## src/rtl/alu_issue_ctrl.sv

```systemverilog
// rtl/alu_issue_ctrl.sv - serial issue stage: operand read, registered ALU drive, result capture and writeback
// Three-state IDLE/EXEC/DONE sequencer around an external combinational ALU and a small register file.
module alu_issue_ctrl #(
  parameter int WIDTH = 8,
  parameter int NREGS = 4
) (
  input  logic             clk,
  input  logic             rst_n,
  input  logic             in_valid,
  output logic             in_ready,
  input  logic [3:0]       in_op,
  input  logic [1:0]       in_rd,
  input  logic [1:0]       in_rs1,
  input  logic [1:0]       in_rs2,
  input  logic             in_use_imm,
  input  logic [WIDTH-1:0] in_imm,
  output logic [WIDTH-1:0] alu_a,
  output logic [WIDTH-1:0] alu_b,
  output logic [3:0]       alu_opcode,
  input  logic [WIDTH-1:0] alu_result,
  input  logic             alu_zero,
  input  logic             alu_carry,
  output logic             out_valid,
  input  logic             out_ready,
  output logic [WIDTH-1:0] out_result,
  output logic             out_zero,
  output logic             out_carry,
  output logic [1:0]       out_rd,
  output logic             out_err
);

  typedef enum logic [1:0] {IDLE, EXEC, DONE} state_t;

  state_t           state, state_nxt;
  logic [WIDTH-1:0] rf [NREGS];
  logic [1:0]       rd_q;
  logic             legal_q;
  logic             accept;

  function automatic logic op_legal(input logic [3:0] op);
    case (op)
      4'b0000, 4'b0001, 4'b0010, 4'b0011,
      4'b0100, 4'b0110, 4'b1000, 4'b1001: op_legal = 1'b1;
      default:                            op_legal = 1'b0;
    endcase
  endfunction

  assign accept = in_ready && in_valid;

  always_ff @(posedge clk or negedge rst_n) begin
    if (!rst_n) state <= IDLE;
    else        state <= state_nxt;
  end

  always_comb begin
    state_nxt = state;
    in_ready  = 1'b0;
    out_valid = 1'b0;
    case (state)
      IDLE: begin
        in_ready = 1'b1;
        if (in_valid) state_nxt = EXEC;
      end
      EXEC: state_nxt = DONE;
      DONE: begin
        out_valid = 1'b1;
        if (out_ready) state_nxt = IDLE;
      end
      default: state_nxt = IDLE;
    endcase
  end

  // Operands are read at accept, so rd aliasing rs1/rs2 needs no forwarding.
  always_ff @(posedge clk or negedge rst_n) begin
    if (!rst_n) begin
      alu_a      <= '0;
      alu_b      <= '0;
      alu_opcode <= '0;
      rd_q       <= '0;
      legal_q    <= 1'b0;
      out_result <= '0;
      out_zero   <= 1'b0;
      out_carry  <= 1'b0;
      out_rd     <= '0;
      out_err    <= 1'b0;
      for (int i = 0; i < NREGS; i++) rf[i] <= '0;
    end else begin
      if (accept) begin
        alu_a      <= rf[in_rs1];
        alu_b      <= in_use_imm ? in_imm : rf[in_rs2];
        alu_opcode <= in_op;
        rd_q       <= in_rd;
        legal_q    <= op_legal(in_op);
      end
      if (state == EXEC) begin
        out_rd <= rd_q;
        if (legal_q) begin
          out_result <= alu_result;
          out_zero   <= alu_zero;
          out_carry  <= alu_carry;
          out_err    <= 1'b0;
          rf[rd_q]   <= alu_result;
        end else begin
          out_result <= '0;
          out_zero   <= 1'b0;
          out_carry  <= 1'b0;
          out_err    <= 1'b1;
        end
      end
    end
  end

endmodule
```

## config.mk

```make
export PLATFORM = ihp-sg13g2
export DESIGN_NAME = alu_issue_ctrl
export DESIGN_NICKNAME = d
export VERILOG_FILES = /design/src/rtl/alu_issue_ctrl.sv
export SDC_FILE = /design/constraint.sdc
export NUM_CORES = 1
export LEC_CHECK = 0
export ABC_AREA = 1
export BUFFER_PORTS_ARGS = -buffer_cell sg13g2_buf_2
export CORE_ASPECT_RATIO = 0.75
export CORE_MARGIN = 22
export CORE_UTILIZATION = 50
export DETAILED_ROUTE_END_ITERATION = 8
export GPL_TIMING_DRIVEN = 0
export PLACE_DENSITY = 0.86
export SETUP_SLACK_MARGIN = 0.5
export SLEW_MARGIN = 20
export SYNTH_ARGS = -nofsm -noshare
export SYNTH_HDL_FRONTEND = slang
export SYNTH_SLANG_ARGS = --single-unit
export TNS_END_PERCENT = 20
```

## constraint.sdc

```tcl
create_clock -name clk -period 1.2 [get_ports clk]
set_input_delay 0.06 -clock clk [delete_from_list [all_inputs] [get_ports clk]]
set_output_delay 0.06 -clock clk [all_outputs]
set_load 0.02 [all_outputs]
```

* After elaboration in Yosys (flattened, before gate mapping)
Memories as Yosys holds them, arrays and structs flattened. A register that Yosys moved wholly into a read port is not among the register bits.
Index checks and enable logic that the tools add are counted.
** Storage, ports and cells
- Bits in registers :: 69
- Memories :: 1
- Logic and storage cells :: 51
- ROM bits :: 16
** Cells by class
- Eq/ne operators :: 4
- Bitwise operators :: 3
- Magnitude comparators :: 4
- Reductions and logical operators :: 6
- Multiplexer cells :: 19
** Memories
- (no name shown) :: depth 16, bits a word 1, read ports 1, clocked after memory_dff 1, wr ports 0, line 41 : case (op)
** Operator list (count)
- $mux W8 :: 7
- $bmux W8 S2 :: 2
- $bwmux W32 :: 1
- $demux W8 S2 :: 1
- $ge A3 B3 Y1 const B :: 3
- $not A2 Y3 :: 3
- $pmux W2 S3 :: 1
- $mux W1 :: 5
- $mux W2 :: 2
- $ne A2 B2 Y1 const B :: 2
- $reduce_and A2 Y1 :: 2
- $lt A3 B1 Y1 const B :: 1
- $eq A2 B1 Y1 const B :: 1
- $eq A2 B2 Y1 const B :: 1
- $logic_and A1 B1 Y1 :: 2
- $logic_not A2 Y1 :: 1
- $logic_not A1 Y1 :: 1

* Longest topological paths before layout
Gate-level depths: netlist of the first run.
- Depth in word-level cells :: 6
- Gate-level depth with buffers :: 8

* Worst setup path before layout of the first run
OpenSTA, ideal clock, no wires.
- Kind :: reg2reg
- Start point :: reg state[0]
- End point :: reg alu_b[6]
- Arrival :: 0.834 ns
- Stages on the path, launching flop included :: 8
- Slack :: 0.249 ns
- Path buffers :: 2
- Library setup time :: 0.118 ns
- Cells stage by stage :: dfrbpq_1 -> nor2_1 -> nand2_1 -> buf_2 -> buf_2 -> a21oi_1 -> nand2_1 -> nand2_1
** On the way
- Cells in the longest elaborated chain, start to end :: 3
** RTL lines
- from (decl) :: line 34 : state_t state, state_nxt;
- from (signal assigned) :: line 52 : else state <= state_nxt;
- $logic_not A2 Y1 :: line 59 : case (state)
- $mux W1 :: line 59
- net in_ready :: line 10 : output logic in_ready,
- $logic_and A1 B1 Y1 :: line 48 : assign accept = in_ready && in_valid;
- to (signal assigned) :: line 90 : alu_b <= in_use_imm ? in_imm : rf[in_rs2];
- to (decl) :: line 18 : output logic [WIDTH-1:0] alu_b,
The timed path passes the listed nets, and every way through them passes these cells.
A chain may end at the register's enable or synchronous reset.

* Final worst setup path of the first run
- Start point :: reg state[0]
- End point :: reg out_rd[1]
** On the way
- Cells in the longest elaborated chain, start to end :: 1
** RTL lines
- $eq A2 B1 Y1 :: line 95 : if (state == EXEC) begin
- to (signal assigned) :: line 96 : out_rd <= rd_q;
- to (decl) :: line 28 : output logic [1:0] out_rd,
No other way between the ends.

==> results of run 1 <==
worst register-to-register path, stage delays in order, from the launching register on:
cell and delay (ns):
dfrbpq_2 0.21, inv_4 0.03, nor2_2 0.12, buf_1 0.11, buf_1 0.08, buf_1 0.07
buf_1 0.07, buf_1 0.08, buf_1 0.07, buf_1 0.07, buf_1 0.07, buf_2 0.08
o21ai_1 0.06
placed cells by master, fill, tap and decap left out:
cell type      netlist  layout
dfrbpq_1            70      68
nor2b_2              1       2
mux2_1               2       2
inv_4                1       1
a21oi_1             43      30
buf_1               11      59
a22oi_1              1       1
o21ai_1             64      64
buf_16               0      13
buf_4                4       2
nor2_2               2       8
dlygate4sd3_1        0      25
buf_8                0      30
nand3_1              8       8
inv_8                0       1
a21oi_2              0      13
nor2_1              20      14
nand2_2              6      25
nor2b_1              9       8
dfrbpq_2             0       2
buf_2                5      69
inv_1               43      52
nand2b_1            16      16
nand2_1             97      78
flip-flops by register name, summed over array words and instances, names as in the netlist:
| signal | flops |
|---|---|
| state | 2 |
| legal_q | 1 |
| out_zero | 1 |
| out_err | 1 |
| out_result | 8 |
| alu_opcode | 4 |
| alu_a | 8 |
| out_carry | 1 |
| rf | 32 |
| alu_b | 8 |
| out_rd | 2 |
| rd_q | 2 |
routing by layer:
layer	global-route usage, %	up-vias	share of wire, %
Metal2	23.2	1691	50
Metal5	0	-	0.19
Metal1	-	1714	-
Metal4	1.09	6	8.1
Metal3	14.6	198	42
cells by family (layout without fill, tap and decap cells):
| logic type | after synthesis | count (layout) | synth area share, % |
|---|---|---|---|
| compound gates | 108 | 108 | 16.0 |
| buf+inv | 64 | 252 | 6.99 |
| simple gates | 159 | 159 | 20.4 |
| flops | 70 | 70 | 56.0 |
| mux | 2 | 2 | 0.593 |
layout make-up:
cell class / instances / area, um2
Clock buffer: 22 / 428
Sequential cell: 70 / 3430
Clock inverter: 10 / 54.4
Fill cell: 462 / 3100
Buffer: 20 / 361
Timing Repair Buffer: 156 / 2000
Inverter: 44 / 258
Multi-Input combinational cell: 269 / 2430
power breakdown:
part	total, mW	internal (mW)	switching (mW)
logic	3.42	1.66	1.76
registers	5.24	4.68	0.561
clock network	1.79	1.08	0.709
total	10.4	7.42	3.03
repair_timing:
| action | CTS | global route |
|---|---|---|
| setup buffers | 31 | 4 |
| setup endpoints to repair | 113 | 121 |
| hold buffers | 24 | 1 |
| gates cloned | 0 | 0 |
| pin swaps | 8 | 11 |
| gates resized for setup | 40 | 56 |
| endpoints found under the hold margin | 37 | 1 |
worst paths after layout:
path	end	slack [ns]	cells after the start
min in group asynchronous	rf[30]	0.14	3
min	rf[20]	0.02	3
max	out_rd[1]	-0.05	12
max in group asynchronous	out_zero	0.39	5
min reg2reg	out_result[6]	0.29	2
max reg2reg	out_rd[1]	-0.05	12
==> impl_metrics.ini, run 1 <==
[detailed_routing]
firstDrtPassIters = 4
wl_metal3_mm = 7.29
first_iter_violations = 299
wirelength_mm = 17.5
metal4RoutedLength_mm = 1.42
antenna_left = 0
via_per_inst = 6.11
route.detailed.drc = 0
num_vias = 3609
wl_metal2_mm = 8.73
post_drt_wl_per_cell_um = 29.6

[sta]
fin_ws_ns = -0.0541
fmax_ghz = 0.797
rsz0062_at_grt = yes
drv_slew = 0
worst_pin_slew_ns = 0.255
fin_setup_tns_ns = -0.0541
drv_fanout = 1
slew_headroom_pct = 89.8
hold_viol_final = 0
timing.final.crit_share_pct = 105
clock_skew_ns = 0.00303
finalSetupViolCount = 1
worst_hold_slack_ns = 0.0225
finalCriticalPeriod_ns = 1.25

[clock_network]
insertion_delay_ns = 0.34
clockBufferDepth = 2
cts-root-buf = buf_4
path_clk_slew_ns = 0.04
cts_inserted_buffers = 17
cts_htree_levels = 4
cts_tree = done
clock-sinks = 70

[power_and_ir_drop]
p_leak_nw = 291
total_power_mw = 10.4
vdd_drop_max_v = 0.0238
p_per_area_nw_per_um2 = 1170

[min_path]
hp-class = primary input to flip-flop
min_from = alu_result[4]

[floorplanning]
fp.dieW_um = 172
coreArea_um2 = 12100
row_count = 25
initial_utilization_pct = 50.8
ios = 68
dieHeight_um = 140
dieArea_um2 = 24000
tap_cells = 0

[cells_and_area]
drive_gt1_share_pct = 28.1
area_growth_pct = 46.4
fin_cells = 591
antenna_cells = 0
fin_util_pct = 74.3
post-route-cell-area_um2 = 8960
final_nets = 611

[yosys]
syn-cell-area_um2 = 6120
synth_area_leaders = dfrbpq_1 56%, nand2_1 11%, o21ai_1 9.5%
synthCells = 403
yosys.area.top_type_share_pct = 56.0
yosysSeqAreaShare_pct = 56.0
synth_top_area_cell = dfrbpq_1
synthesis.nets = 436
ys_ff_latch = 70
synth_common_cells = 97 x nand2_1, 70 x dfrbpq_1, 64 x o21ai_1
postSynthAreaPerCell_um2 = 15.2
yosysMostFrequentCell = nand2_1
ys_types = 18
ys_warn_count = 1
synth_ff_type = dfrbpq_1

[place]
placed_area_um2 = 7130
placedCellCount = 499
port_buffers = 64
gp_congestion = 0.507
place_ws_ns = -0.0647
hpwl_mm = 11.5

[setup_path]
critPathMaxFanout = 4
crit_family = buffers and inverters
cp_cell_sequence = inv_4, nor2_2, buf_1, buf_1, buf_1, buf_1, buf_1, buf_1, buf_1, buf_1, buf_2, o21ai_1
required_ns = 1.42
worstSetupPathType = flip-flop to flip-flop
cp-start-kind = flip-flop
rr_startpoint = state[0]
cp-startpoint = state[0]
cpMaxStageDelayCell = dfrbpq_2
critPathCaptureType = flip-flop
timing.critical_path.mode_cell = buf_1
slowest_delay_ns = 0.21
cp.arrival_ns = 1.48
worst-path-buf-inv = 10

[global_routing]
grt_pass1_vias = 3475
grt_pass1_wl_mm = 24.8
grt_usage_pct = 9.45
grt_antenna_before_repair = 0
grt_overflow = 0
grt_max_degree = 17

[outcome]
violations = max-fanout violations, negative setup slack
status = finished, violations left

[run]
maxCapViolCount = 0
Power figures use the tool's default switching activity.
==> inputs of run 2 (changes only) <==
==> constraint.sdc (replaced) <==
create_clock -name clk -period 1.5 [get_ports clk]
set_input_delay 0.075 -clock clk [delete_from_list [all_inputs] [get_ports clk]]
set_output_delay 0.075 -clock clk [all_outputs]
set_load 0.02 [all_outputs]
==> run 2 against run 1 <==
- the flow finishes with violations (max-fanout violations)
- via count is 11% lower
- clock power shrank 24%
- clock skew increased by 0.0030 ns
- critical endpoint is now rf[27]
- largest cell class unchanged
==> impl_metrics.ini, run 2 (synthesized netlist as in run 1, its figures left out) <==
[clock_network]
insertion_delay_ns = 0.33
clockBufferDepth = 2
path_clk_slew_ns = 0.03
cts_htree_levels = 4
cts_tree = done
clock-sinks = 70
cts-root-buf = buf_4
cts_inserted_buffers = 17

[sta]
drv_fanout = 1
finalCriticalPeriod_ns = 1.01
clock_skew_ns = 0.00601
hold_viol_final = 0
drv_slew = 0
fmax_ghz = 0.989
slew_headroom_pct = 90.7
worst_pin_slew_ns = 0.234
rsz0062_at_grt = yes
finalSetupViolCount = 0
timing.final.crit_share_pct = 67.4
fin_setup_tns_ns = 0

[floorplanning]
tap_cells = 0
dieArea_um2 = 24000
fp.dieW_um = 172
coreArea_um2 = 12100
dieHeight_um = 140
initial_utilization_pct = 50.8
ios = 68
row_count = 25

[setup_path]
cp-startpoint = state[0]
worstReg2RegEnd = rf[27]
cp.arrival_ns = 1.21
worstSetupEndpoint = rf[27]
rr_startpoint = state[0]
cp-start-kind = flip-flop
critPathCaptureType = flip-flop
reg2reg_depth = 8
required_ns = 1.70
critPathMaxFanout = 8
worstSetupPathType = flip-flop to flip-flop
rrSetupSlack_ns = 0.49

[cells_and_area]
drive_gt1_share_pct = 22.0
layout_common_cells = 95 x nand2_1, 73 x buf_2, 68 x dfrbpq_1
layout_commonest_cell = nand2_1
antenna_cells = 0
largest_register = rf
regArea_um2 = 3430
fillers = 602
final_nets = 580
fin_cells = 555
area_growth_pct = 30.1
multi_input_area_um2 = 2280
largest_reg_flops = 32

[run]
maxCapViolCount = 0

[global_routing]
grt_antenna_before_repair = 0
grt_pass1_wl_mm = 21.6
grt_max_degree = 17
grt_overflow = 0
grt_pass1_vias = 3319
grt_usage_pct = 8.17

[place]
placedCellCount = 497
gp_congestion = 0.510
hpwl_mm = 10.8
port_buffers = 64

[detailed_routing]
route.detailed.drc = 0
num_vias = 3194
metal4RoutedLength_um = 593
antenna_left = 0
wl_metal2_mm = 6.63
wirelength_mm = 14.0
firstDrtPassIters = 4
first_iter_violations = 151
post_drt_wl_per_cell_um = 25.3
via_per_inst = 5.75
wl_metal3_mm = 6.80

[outcome]
violations = max-fanout violations
status = finished, violations left

[min_path]
hp-class = primary input to flip-flop

[power_and_ir_drop]
p_per_area_nw_per_um2 = 945
p_leak_nw = 316
vdd_drop_max_v = 0.0104
-- run 2: cell types whose count changed in the layout (fill, tap and decap cells not counted), moves of 4 or more --
cell | before | now
nor2_2 | 8 | 3
buf_16 | 13 | 2
buf_1 | 59 | 38
buf_4 | 2 | 11
nand2_2 | 25 | 8
a21oi_1 | 30 | 43
nor2_1 | 14 | 19
dlygate4sd3_1 | 25 | 18
a21oi_2 | 13 | 0
buf_2 | 69 | 73
buf_8 | 30 | 20
nand2_1 | 78 | 95
-- run 2: final cells by class --
cell class	instances	area share, %
Sequential cell	70	43.1
Multi-Input combinational cell	269	28.6
Timing Repair Buffer	125	16.8
Clock buffer	17	4.92
Inverter	44	3.10
Buffer	20	2.85
Clock inverter	10	0.683
-- run 2: per-layer routing --
metal,vias to the layer above,part of all wire (%),GRT usage (%)
Metal3,107,48,14.2
Metal4,2,4.2,0.0954
Metal5,-,0.064,0
Metal2,1435,47,18.8
Metal1,1650,-,-
-- run 2: where the power goes --
group	switching, mW	internal [mW]
Combinational	1.16	0.889
Clock	0.532	0.823
Sequential	0.388	3.74
-- run 2: worst min path at each step --
| stage | start | to | slack (ns) | depth (start not counted) |
|---|---|---|---|---|
| floorplan | out_ready | state[1] | 0.16 | 1 |
| global placement | out_ready | state[1] | 0.22 | 2 |
| detailed placement | out_ready | state[1] | 0.22 | 2 |
| CTS | alu_result[1] | rf[17] | 0.002 | 3 |
| global route | in_imm[5] | alu_b[5] | 0.0002 | 5 |
| finish | in_imm[5] | alu_b[5] | 0.007 | 5 |
-- run 2: repair_timing --
item,CTS,global route
setup endpoints to repair,63,61
setup buffers,9,4
gates resized for setup,26,15
hold buffers,18,0
pin swaps,4,4
endpoints found under the hold margin,17,0
-- run 2: critical path: stages, from the launching register on --
cell	delay (ns)
dfrbpq_2	0.21
inv_4	0.03
nor2_2	0.11
nand2_2	0.08
nor2_2	0.09
nand2_2	0.10
buf_8	0.10
buf_16	0.07
o21ai_1	0.08
-- run 2: per-stage QoR --
| stage | total power [mW] | setup WS (ns) | cell area, um2 | hold WS, ns | utilization [%] |
|---|---|---|---|---|---|
| final | 7.53 | 0.489 | 7970 | 0.00674 | 66.0 |
| after global routing | 7.92 | 0.404 | 7970 | 0.000175 | 66.0 |
| after CTS | 7.48 | 0.479 | 7860 | 0.00250 | 65.1 |
| after detailed placement | 6.01 | 0.273 | 6920 | 0.220 | 57.4 |
| after global placement | 5.85 | 0.355 | 6700 | 0.217 | 55.6 |
| after floorplan | 5.18 | 0.549 | 6120 | 0.156 | - |
